File: src/rtl/rf_window_ctrl.sv
// Register-file window controller: tracks CWP/SWP and sequences window spills/fills to a memory stack.
// Optional RF_WIN_STATS_EN adds saturating spill_events/fill_events counters.
module rf_window_ctrl #(
  parameter int                NBITS      = 64,
  parameter int                N          = 3,
  parameter int                F          = 4,
  parameter int                ADDR_W     = 32,
  parameter logic [ADDR_W-1:0] STACK_BASE = 32'h0000_00FF,
  parameter int                CNT_W      = 8,
  localparam int               PW         = (F > 1) ? $clog2(F) : 1,
  localparam int               XW         = (N > 0) ? $clog2(2 * N) : 1
) (
  input  logic              clk,
  input  logic              rst,
  input  logic              call_req,
  input  logic              ret_req,
  output logic              op_ack,
  output logic              op_err,
  output logic              busy,
  output logic [PW-1:0]     cwp,
  output logic [PW-1:0]     swp,
  output logic              rf_spill,
  output logic              rf_fill,
  output logic [XW-1:0]     xfer_idx,
  output logic              mem_req,
  output logic              mem_we,
  output logic [ADDR_W-1:0] mem_addr,
`ifdef RF_WIN_STATS_EN
  output logic [15:0]       spill_events,
  output logic [15:0]       fill_events,
`endif
  input  logic              mem_ack
);

  localparam int OW = $clog2(F + 1);
  localparam logic [XW-1:0] XLAST = XW'(2 * N - 1);

  if (F < 2 || N < 1 || NBITS < 1) begin : g_bad_cfg
    $error("rf_window_ctrl: requires F >= 2, N >= 1, NBITS >= 1");
  end

  typedef enum logic [1:0] {IDLE, SPILL, FILL, ACK} state_t;

  state_t              state_q, state_d;
  logic [PW-1:0]       cwp_q, cwp_d, swp_q, swp_d;
  logic [OW-1:0]       occ_q, occ_d;
  logic [ADDR_W-1:0]   sp_q, sp_d;
  logic [CNT_W-1:0]    cnt_q, cnt_d;
  logic [XW-1:0]       xfer_q, xfer_d;
  logic                err_q, err_d;

  function automatic logic [PW-1:0] ptr_inc(input logic [PW-1:0] p);
    return (p == PW'(F - 1)) ? '0 : p + 1'b1;
  endfunction

  function automatic logic [PW-1:0] ptr_dec(input logic [PW-1:0] p);
    return (p == '0) ? PW'(F - 1) : p - 1'b1;
  endfunction

  // err_q also blocks sampling for one cycle so a rejected requester can drop its level.
  always_comb begin
    state_d = state_q;
    cwp_d   = cwp_q;
    swp_d   = swp_q;
    occ_d   = occ_q;
    sp_d    = sp_q;
    cnt_d   = cnt_q;
    xfer_d  = xfer_q;
    err_d   = 1'b0;
    unique case (state_q)
      IDLE: begin
        if (!err_q) begin
          if (call_req) begin
            if (occ_q < OW'(F)) begin
              cwp_d   = ptr_inc(cwp_q);
              occ_d   = occ_q + 1'b1;
              state_d = ACK;
            end else if (cnt_q != '1) begin
              xfer_d  = '0;
              state_d = SPILL;
            end else begin
              err_d = 1'b1;
            end
          end else if (ret_req) begin
            if (occ_q > OW'(1)) begin
              cwp_d   = ptr_dec(cwp_q);
              occ_d   = occ_q - 1'b1;
              state_d = ACK;
            end else if (cnt_q != '0) begin
              swp_d   = ptr_dec(swp_q);
              xfer_d  = XLAST;
              state_d = FILL;
            end else begin
              err_d = 1'b1;
            end
          end
        end
      end
      SPILL: begin
        if (mem_ack) begin
          sp_d = sp_q - 1'b1;
          if (xfer_q == XLAST) begin
            swp_d   = ptr_inc(swp_q);
            cwp_d   = ptr_inc(cwp_q);
            cnt_d   = cnt_q + 1'b1;
            xfer_d  = '0;
            state_d = ACK;
          end else begin
            xfer_d = xfer_q + 1'b1;
          end
        end
      end
      FILL: begin
        if (mem_ack) begin
          sp_d = sp_q + 1'b1;
          if (xfer_q == '0) begin
            cwp_d   = ptr_dec(cwp_q);
            cnt_d   = cnt_q - 1'b1;
            state_d = ACK;
          end else begin
            xfer_d = xfer_q - 1'b1;
          end
        end
      end
      ACK:     state_d = IDLE;
      default: state_d = IDLE;
    endcase
  end

  always_ff @(posedge clk) begin
    if (rst) begin
      state_q <= IDLE;
      cwp_q   <= '0;
      swp_q   <= '0;
      occ_q   <= OW'(1);
      sp_q    <= STACK_BASE;
      cnt_q   <= '0;
      xfer_q  <= '0;
      err_q   <= 1'b0;
    end else begin
      state_q <= state_d;
      cwp_q   <= cwp_d;
      swp_q   <= swp_d;
      occ_q   <= occ_d;
      sp_q    <= sp_d;
      cnt_q   <= cnt_d;
      xfer_q  <= xfer_d;
      err_q   <= err_d;
    end
  end

  always_comb begin
    op_ack   = (state_q == ACK);
    op_err   = err_q;
    busy     = (state_q == SPILL) || (state_q == FILL);
    cwp      = cwp_q;
    swp      = swp_q;
    rf_spill = (state_q == SPILL);
    rf_fill  = (state_q == FILL) && mem_ack;
    xfer_idx = xfer_q;
    mem_req  = busy;
    mem_we   = (state_q == SPILL);
    mem_addr = '0;
    if (state_q == SPILL)     mem_addr = sp_q;
    else if (state_q == FILL) mem_addr = sp_q + 1'b1;
  end

`ifdef RF_WIN_STATS_EN
  logic [15:0] spill_ev_q, spill_ev_d, fill_ev_q, fill_ev_d;

  always_comb begin
    spill_ev_d = spill_ev_q;
    fill_ev_d  = fill_ev_q;
    if (state_q == SPILL && mem_ack && xfer_q == XLAST && spill_ev_q != '1)
      spill_ev_d = spill_ev_q + 1'b1;
    if (state_q == FILL && mem_ack && xfer_q == '0 && fill_ev_q != '1)
      fill_ev_d = fill_ev_q + 1'b1;
  end

  always_ff @(posedge clk) begin
    if (rst) begin
      spill_ev_q <= '0;
      fill_ev_q  <= '0;
    end else begin
      spill_ev_q <= spill_ev_d;
      fill_ev_q  <= fill_ev_d;
    end
  end

  assign spill_events = spill_ev_q;
  assign fill_events  = fill_ev_q;
`endif

endmodule

File: config.mk
export PLATFORM = ihp-sg13g2
export DESIGN_NAME = rf_window_ctrl
export DESIGN_NICKNAME = d
export VERILOG_FILES = /design/src/rtl/rf_window_ctrl.sv
export SDC_FILE = /design/constraint.sdc
export NUM_CORES = 1
export LEC_CHECK = 0
export ABC_AREA = 1
export CAP_MARGIN = 15
export CORE_UTILIZATION = 47
export CTS_CLUSTER_DIAMETER = 30
export DETAILED_ROUTE_END_ITERATION = 6
export DONT_BUFFER_PORTS = 1
export HOLD_SLACK_MARGIN = 0.03
export PLACE_DENSITY = 0.75
export SYNTH_ARGS = -nofsm -noshare
export SYNTH_HDL_FRONTEND = slang
export SYNTH_SLANG_ARGS = --single-unit
File: constraint.sdc
create_clock -name clk -period 2.5 [get_ports clk]
set_input_delay 0.125 -clock clk [delete_from_list [all_inputs] [get_ports clk]]
set_output_delay 0.125 -clock clk [all_outputs]
set_load 0.03 [all_outputs]
# Word-level counts from Yosys, hierarchy flattened
# Index checks and enable logic that the tools add are counted.
# word_totals
reg_bits,53
input_bits,5
out_inout_bits,46
wordCells,137
# op_classes
addsub,12
order_cmp,2
n_eq_ne,27
muxes,66
n_bitwise,2
n_reduce_logical,20
# op_table
cell,count
2-to-1 mux 32 bit,4
one-hot mux 32 bit (2 select lines),1
2-to-1 mux 2 bit,31
2-to-1 mux 3 bit,15
"adder 32 x 1 -> 32 bit, second input constant",1
2-to-1 mux 8 bit,4
"subtractor 32 x 1 -> 32 bit, second input constant",1
"!= test 3 bit, second input constant",7
"!= test 2 bit, second input constant",8
one-hot mux 8 bit (2 select lines),1
AND reduction 8 bit,2
AND reduction 10 bit,1
AND reduction 5 bit,2
one-hot mux 3 bit (3 select lines),1
AND reduction 9 bit,1
"adder 8 x 1 -> 8 bit, second input constant",1
"equality test 2 bit, second input constant",4
"!= test 4 bit, second input constant",2
"!= test 8 bit, second input constant",1
one-hot mux 2 bit (4 select lines),1
nonzero test 2 bit,4
nonzero test 8 bit,1
"subtractor 8 x 1 -> 8 bit, second input constant",1
"adder 3 x 1 -> 3 bit, second input constant",2
19 further kinds,32

# Depth between registers and ports, before layout
# Gate-level depths: netlist of run 1.
# logic_depth
ltp_word,8
depth_mapped,20
ltp_nobuf,19

# Worst setup path after synthesis of run 1
# Ideal clock, no wire load.
# synth_path
path_type,reg-to-output
from,register sp_q[0]
to,output port mem_addr[31]
t_arrival_ps,2327
required_time_ps,2375
slack_ps,48
path_stages_with_launch,16
n_path_buf,1
cell_sequence,dfrbpq_1 buf_16 nand3_1 nor3_2 nand4_1 nor3_2 nand4_1 nor3_2 nand4_1 nor3_2 nand4_1 nor3_2 nand3_1 nand2_1 nor2b_2 a21o_1
# synth_between
elab_chain_len,3
# synth_rtl
item,line_no,rtl
from (decl),47,"logic [ADDR_W-1:0] sp_q, sp_d;"
from (signal assigned),145,sp_q <= sp_d;
adder 32 x 1 -> 32 bit,165,else if (state_q == FILL) mem_addr = sp_q + 1'b1;
2-to-1 mux 32 bit,165,
2-to-1 mux 32 bit,164,if (state_q == SPILL) mem_addr = sp_q;
to (decl),27,"output logic [ADDR_W-1:0] mem_addr,"
# Every way passes these cells.

# Final worst setup path of run 1
# layout_path
from,register sp_q[1]
to,output port mem_addr[30]
# The elaborated chain is that of the path after synthesis.

==> impl_summary.md, run 1 <==
Outcome
The flow ran to the end, but the final reports show violations. The final reports fail on setup timing.

Worst hold path
The hold path startpoint is call_req. The worst hold path passes through 3 cells. The min-delay analysis places its worst path in the category input port to flop.

Clocking
The TritonCTS clock tree is built. Clock-pin slew was measured on the worst setup and hold paths at ~0.050 ns. The maximum buffer depth of the clock tree is 2. The clock net sink count is 53. The clock reaches the later pin of the worst-skew pair after between 0.2 and 0.25 ns. In this run the clock root is driven by a sg13g2_buf_4. The H-tree generated during clock tree synthesis spans 3 levels. The number of buffers added by the clock tree synthesis step is 9.

Drt
After the first detailed-routing iteration, the DRC count stood at 380. Once detail routing completed, the nets flagged for antenna violations numbered 0. Dividing the detail-routed wire length by the instance count gives 22.7 um.

Before antenna repair, the detailed router went through 5 iterations. In the routed design, unresolved DRC markers number 0. The wire length on Metal2 is 9.35 mm. Wire segments on Metal3 add up to ~6.9 mm in the final route. After detailed routing, the number of vias per cell comes to 6.02. The number of vias after detailed routing is 4758.

Summed over all nets, wire length on Metal4 after detailed routing comes to 1.67 mm. The routed design has 17.9 mm of wire.

Setup path
Tracing the worst setup path back leads to its startpoint at sp_q[1]. The endpoint of the most critical register-to-register path is sp_q[28]. The worst setup path is captured at a primary output. At the worst endpoint, the required time is 2.38 ns. The arrival time at the worst endpoint is 2.64 ns. The worst register-to-register path begins at sp_q[0]. For flop-to-flop paths, the worst setup slack is -0.24 ns.

The most critical setup path has its endpoint at mem_addr[30]. For the worst flop-to-flop path, the logic depth is 22. Of all nets on the critical path, the largest fanout is 5.

The startpoint type of the worst setup path is a flop. By startpoint and endpoint, the worst setup path is classified as flop to primary output.

Synth
Sequential cells were found to cover 34.4% of the synthesized design area. The synthesized cell area is 0.00754 mm2. The number of different library cells used by synthesis comes to 29. The leading area contributor after synthesis is sg13g2_dfrbpq_1.

The top cell type's share of synthesized area is around a third. The average instance in the mapped netlist occupies 12.2 um2. The share of the synthesized area in compound gates (AO/OA/AOI/OAI) is 23.7%. Measured against the total synthesized area, the mux share comes to 0%. The post-synthesis xor/xnor area fraction is 4.24%. The dominant combinational cell family by area after synthesis is simple AND/OR/NAND/NOR gates. For this run, the number of Yosys warnings is 1. Sorting the synthesized cells by area gives the leading types as sg13g2_dfrbpq_1 (34%), sg13g2_o21ai_1 (10%), sg13g2_a21oi_1 (9.0%). The register bit count reported by yosys is 53. The number of instances in the synthesized netlist is 618.

The post-synthesis share of cell area spent on and, or, nand and nor gates is ~28%.

Timing
At the pin with the least slew margin, the transition time is about 0.44 ns. The smallest setup slack after layout is -0.262 ns. Setup repair after global routing could not meet its margin everywhere. The maximum frequency from static timing analysis is roughly 0.36 GHz. The number of endpoints failing setup at the final stage is 18. The number of max-fanout violations in the final report is 0. Measured against its own limit, the worst slew margin works out to 82.6%. The final critical path takes up 110% of the cycle.

The max-slew violation count was 0. The clock skew after layout is 0.0111 ns. The number of endpoints with negative hold slack in the final report is 0.

The routed design could run at a clock period as short as 2.76 ns.

Floorplan
Measured along the y axis, the die boundary spans 162 um. The I/O pin count is 51. The core area is approximately 0.016 mm2. The well tap count is 0. In this run the horizontal extent of the chip is 162 um.

For this configuration, the core starts out at a cell density of a little under half. The number of rows in the core area is 33. The area of the die is roughly 0.026 mm2.

Global routing
The number of antenna violations at the first check in global routing is 0. Summed over all layers, the global routing overflow is 0. Global routing consumed, over all layers together, 8.57% of the routing resources. The largest net degree at the start of global routing is 21. The global-route wire length before repair is 26.5 mm. The number of global-route vias before repair is 4282.

Job
The number of maximum-capacitance violations is 0.

Layout
The growth of design area from synthesis to finish is 21.2%. The fraction of layout cells with a size suffix above 1 is 11.5%. 0 antenna diodes ended up in the layout.

Cells fill 58.0% of the core in the end. The most frequent standard cell in the layout excluding fill and tap cells is sg13g2_buf_1. The net count of the finished layout is 794. In the layout the commonest cells are sg13g2_buf_1 (124), sg13g2_o21ai_1 (85), sg13g2_inv_1 (72).

Placed design
Summed over all nets, the half-perimeter wirelength after detailed placement is 11.8 mm. Routability-driven placement finished with a final weighted congestion of just under 0.5. In this run the tool buffered the top-level ports with 0 buffer cells.

Power
The worst-case IR drop observed on VDD is 6740 uV. The total power of the final layout is 4.00 mW. The power per standard cell area is 438 mW/mm2. The standby leakage power is 452 nW.
==> worst min path at each step <==
stage / end / slack [ns]
after detailed placement: sp_q[9] / 0.21
after global routing: xfer_idx[0] / 0.07
final: xfer_idx[0] / 0.09
after CTS: xfer_idx[0] / 0.07
after global placement: sp_q[11] / 0.21
after floorplan: cnt_q[4] / 0.24
==> cell families after synthesis <==
group	count (synthesis)
DFF	53
xor gates and xnor gates	22
buffers and inverters	112
and+or+nand+nor	244
other	1
AOI/OAI and AO/OA	186
==> per-stage QoR <==
step	setup TNS [ns]	worst slack (ns)	hold WS [ns]	std cells	area, um2
CTS	-0.278	-0.0738	0.0727	754	8670
global placement	0	0.139	0.205	681	8030
finish	-3.09	-0.262	0.0914	790	9130
floorplan	0	0.0485	0.239	670	7910
global route	-7.29	-0.483	0.0727	790	9130
detailed placement	0	0.0239	0.207	681	8030
==> where the power goes <==
| group | internal [mW] | switching, mW |
|---|---|---|
| clock network | 0.137 | 0.191 |
| logic | 0.660 | 1.28 |
| registers | 1.49 | 0.232 |
==> critical path, cell delays in order (launching register included) <==
cell and delay, ns:
sg13g2_dfrbpq_2 0.22, sg13g2_nand3_1 0.16, sg13g2_nor3_2 0.13, sg13g2_nand4_1 0.17, sg13g2_nor3_2 0.13, sg13g2_nand4_1 0.18, sg13g2_nor3_2 0.12, sg13g2_nand4_1 0.11
sg13g2_buf_2 0.11, sg13g2_nor3_2 0.12, sg13g2_nand4_1 0.16, sg13g2_nor3_2 0.20, sg13g2_buf_2 0.14, sg13g2_nand3_1 0.13, sg13g2_nand2_1 0.10, sg13g2_nor2_2 0.06
sg13g2_a21o_2 0.18
==> flip-flops by register name (all words and copies together), names as in the netlist <==
| register | cells |
|---|---|
| sp_q | 32 |
| xfer_idx | 3 |
| swp | 2 |
| cwp | 2 |
| state_q | 2 |
| op_err | 1 |
| cnt_q | 8 |
| occ_q | 3 |
==> cells in the mapped netlist <==
master           count
sg13g2_nor2_2        4
sg13g2_nor4_1        2
sg13g2_nor2b_1       3
sg13g2_nor2b_2       2
sg13g2_nand3b_1      3
sg13g2_and3_1        1
sg13g2_buf_2         5
sg13g2_buf_16        1
sg13g2_xor2_1        4
sg13g2_nand2b_1      9
sg13g2_nand4_1       9
sg13g2_nand3_1      27
sg13g2_nor3_1       23
sg13g2_o21ai_1      85
sg13g2_buf_4         1
sg13g2_and2_1       10
sg13g2_xnor2_1      18
sg13g2_nand2_2       4
sg13g2_a221oi_1      6
sg13g2_buf_1        31
sg13g2_a21oi_1      75
sg13g2_nand2_1      67
sg13g2_a21o_1       17
sg13g2_dfrbpq_1     53
sg13g2_inv_1        74
sg13g2_a22oi_1       3
sg13g2_tiehi         1
sg13g2_nor3_2       10
sg13g2_nor2_1       70
==> final cells by class <==
cell class              count  area [um2]
repair buffers            146        1250
fillers                   888        6610
inverters                  74         412
flip-flops and latches     53        2600
clock buffers               9         131
clock inverters             3        16.3
tie cells                  53         385
multi-input cells         452        4340
==> metal layers <==
| metal | track usage, % | part of all wire [%] | up-vias |
|---|---|---|---|
| Metal2 | 23.4 | 52 | 2103 |
| Metal3 | 11.9 | 38 | 264 |
| Metal4 | 0.417 | 9.3 | 2 |
| Metal5 | 0 | 0.017 | - |
| Metal1 | - | - | 2389 |
==> repair_timing <==
| item | CTS | global route |
|---|---|---|
| hold endpoints to repair | 20 | 0 |
| pin swaps | 6 | 30 |
| setup endpoints to repair | 9 | 28 |
| setup buffers | 62 | 62 |
| gates resized for setup | 16 | 39 |
| hold buffers | 1 | 0 |
(Power assumes the default switching activity.)
==> run 2, diff against run 1 <==
--- a/config.mk
+++ b/config.mk
@@ -7,6 +7,7 @@
 export LEC_CHECK = 0
 export ABC_AREA = 1
 export CAP_MARGIN = 15
+export CORE_ASPECT_RATIO = 1.25
 export CORE_UTILIZATION = 47
 export CTS_CLUSTER_DIAMETER = 30
 export DETAILED_ROUTE_END_ITERATION = 6
==> impl_summary.md, run 2 (same netlist as run 1, synthesis figures left out) <==
Outcome
The flow ran to the end, but the final reports show violations. The final reports fail on setup timing.

Layout
The layout has 919 filler cells. Cells with a size suffix above 1 make up 9.38% of the layout. The library cell used most frequently in the layout, excluding fill and tap cells, is sg13g2_buf_1. The area growth from synthesis to layout is 16.5%. The finished layout cell area is 0.00878 mm2.

sp_q holds more flip-flops than any other register. The multi-input combinational cells in the finished layout cover a total of 0.00428 mm2. The combined flip-flop and latch cell area is 0.00260 mm2. The flip-flop count of the largest register, all copies and words added is 32. In the final layout, the registers with the most flip-flops are sp_q (32), cnt_q (8). The count of cells in the finished layout, fillers not included, comes to 746. In the layout the commonest cells are sg13g2_buf_1 (86), sg13g2_o21ai_1 (85), sg13g2_inv_1 (73). The number of antenna diodes in the final layout is 0. The count of nets after finishing is 750.

Placed design
The placed wire-length estimate is 11.7 mm. Port buffering added 0 buffers. The placed instance count is 677. At the end of routability-driven placement, the weighted congestion stood at 0.487. The instance area after placement is 0.00798 mm2.

Job
The number of maximum-capacitance violations is 0.

Global routing
The number of global-route vias before repair came to 4038. The leftover overflow at the end of global routing is 0. The largest net degree at the start of global routing is 13. The overall global routing resource usage is 8.23%. The first global-routing pass estimated 25.2 mm of wire. The number of antenna violations at the first check in global routing is 0.

Drt
The number of nets still failing antenna checks after routing is 0. Wire segments on Metal3 add up to a little over 6 mm in the final route. The routed wire length on Metal4 is 1.03 mm. Detailed routing inserted a total of 4574 vias. The remaining routing DRC violations is 0.

The detail-routed via count per cell is 6.13. The overall routed net length is 16.2 mm. The wire length on Metal2 is 9.03 mm. The detailed-routing iteration count for the pre-antenna-repair pass is 5. After detailed routing, the average wire length per cell comes to 21.8 um. The count of routing violations after the opening detailed-route iteration is roughly 300.

Setup path
The maximum net fanout on the critical path is 4. The slowest library cell on the worst path is sg13g2_nand4_1. Data arrives at the worst endpoint at 2.62 ns. The kind of cell adding the most delay to the critical path is simple AND/OR/NAND/NOR gates. The startpoint of the most critical setup path is sp_q[1]. In this design, the stage delay of the slowest critical-path cell is around 0.21 ns. The launch instance of the worst register-to-register path is sp_q[1].

The critical path is of the flop to flop type. STA classifies the critical path startpoint as a flop. Together, buffers and inverters on the worst path number 6. The nature of the critical path endpoint is a flop. At the worst endpoint, the required time is 2.56 ns. The flop-to-flop setup slack is -0.06 ns. The signal on the critical path passes through buf_2, nor2_2, nand2_2, nor2_2, nand2_2, nor3_2, nand4_1, buf_2, nor3_2, nand4_1, nor3_2, nand2_2, nor2_2, nand4_1, nor3_2, buf_1, buf_1, buf_1, buf_1, o21ai_1, and2_1, a21oi_2.

Timing
The maximum frequency from static timing analysis is 0.391 GHz. Setup repair after global routing could not meet its margin everywhere. The number of endpoints with negative hold slack in the final report is 0. For the final routed database, the setup TNS stands at -0.237 ns. After layout, the worst setup slack is -0.0568 ns. On the final layout, the worst clock skew is approximately 0.0064 ns. Setup violations remaining at the end of the flow were counted as 7. The worst slew margin relative to its limit is 81.6%. The post-route minimum period is around 2.6 ns. The number of max-fanout violations in the final report is 0.

The max-slew violation count came to 0. Dividing the final minimum period by the clock period gives 102%. The transition time of the tightest slew-check pin is approximately 0.46 ns.

Worst hold path
The class of the tightest hold or removal check is input port to flop. The startpoint identified for the worst hold timing path is rst.

Floorplan
The floorplan step defined a die boundary enclosing 0.0262 mm2. The well tap count is 0. The core area is 0.0158 mm2.

In this run the core area contains 37 standard-cell rows. The floorplan step set the die width to between 100 and 150 um. The vertical die dimension is 177 um. In this run the count of I/O pins placed on the die edge is 51. The effective utilization at floorplan is 47.8%.

Clocking
The maximum buffer depth of the clock tree is 2. The number of buffers added by the clock tree synthesis step is 9. Clock-pin slew was measured on the worst setup and hold paths at 0.04 ns. The TritonCTS clock tree is built.

The insertion delay to the later sink of the worst-skew pair is 0.18 ns. The total number of H-tree levels is 3. The buffer cell driving the clock tree root is sg13g2_buf_8. CTS saw 53 sinks.

Power
Overall power consumption after layout is estimated at 4.10 mW. The worst-case IR drop observed on VDD is 8090 uV. For this design the static power due to leakage is between 400 and 500 nW. For this design the ratio of total power to cell area is 467 mW/mm2.
[run 2: cell count changes in the layout (fill, tap and decap cells not counted), sizes merged]
| cell | previous run | this run |
|---|---|---|
| buf | 154 | 109 |
| dlygate4sd3 | 1 | 2 |
[run 2: area by class of cell]
class	instances	area share, %
Sequential cell	53	29.6
Clock buffer	9	2.42
Clock inverter	3	0.186
Inverter	74	4.75
Tie cell	53	4.38
Timing Repair Buffer	102	9.88
Multi-Input combinational cell	452	48.7
[run 2: power by group]
part           internal (mW)  switching, mW
registers               1.50          0.228
clock network          0.269          0.222
logic                  0.637           1.25
total                   2.40           1.70
[run 2: through the flow]
stage          util [%]  worst slack, ns  hold slack [ns]
6_report           55.7          -0.0568           0.0577
3_3_place_gp       50.6            0.140            0.205
2_1_floorplan         -           0.0485            0.239
3_5_place_dp       50.6           0.0230            0.214
4_1_cts            53.6          0.00345           0.0530
5_1_grt            55.7           -0.281           0.0627
[run 2: metal layers]
layer / vias to the layer above / GRT usage, % / part of all wire (%)
Metal2: 2064 / 22.9 / 56
Metal1: 2312 / - / -
Metal4: 0 / 0 / 6.3
Metal3: 198 / 11.3 / 38
Metal5: - / 0 / 0
[run 2: worst paths after layout]
kind / to / cells past startpoint
worst max-delay path: sp_q[25] / 22
worst min-delay path: sp_q[2] / 2
worst max register to register: sp_q[25] / 22
worst min register to register: sp_q[8] / 2
[run 2: timing repair]
item / CTS / global route
pin swaps: 4 / 23
hold endpoints to repair: 7 / 0
gates resized for setup: 5 / 26
setup buffers: 25 / 36
hold buffers: 2 / 0
setup endpoints to repair: 8 / 23
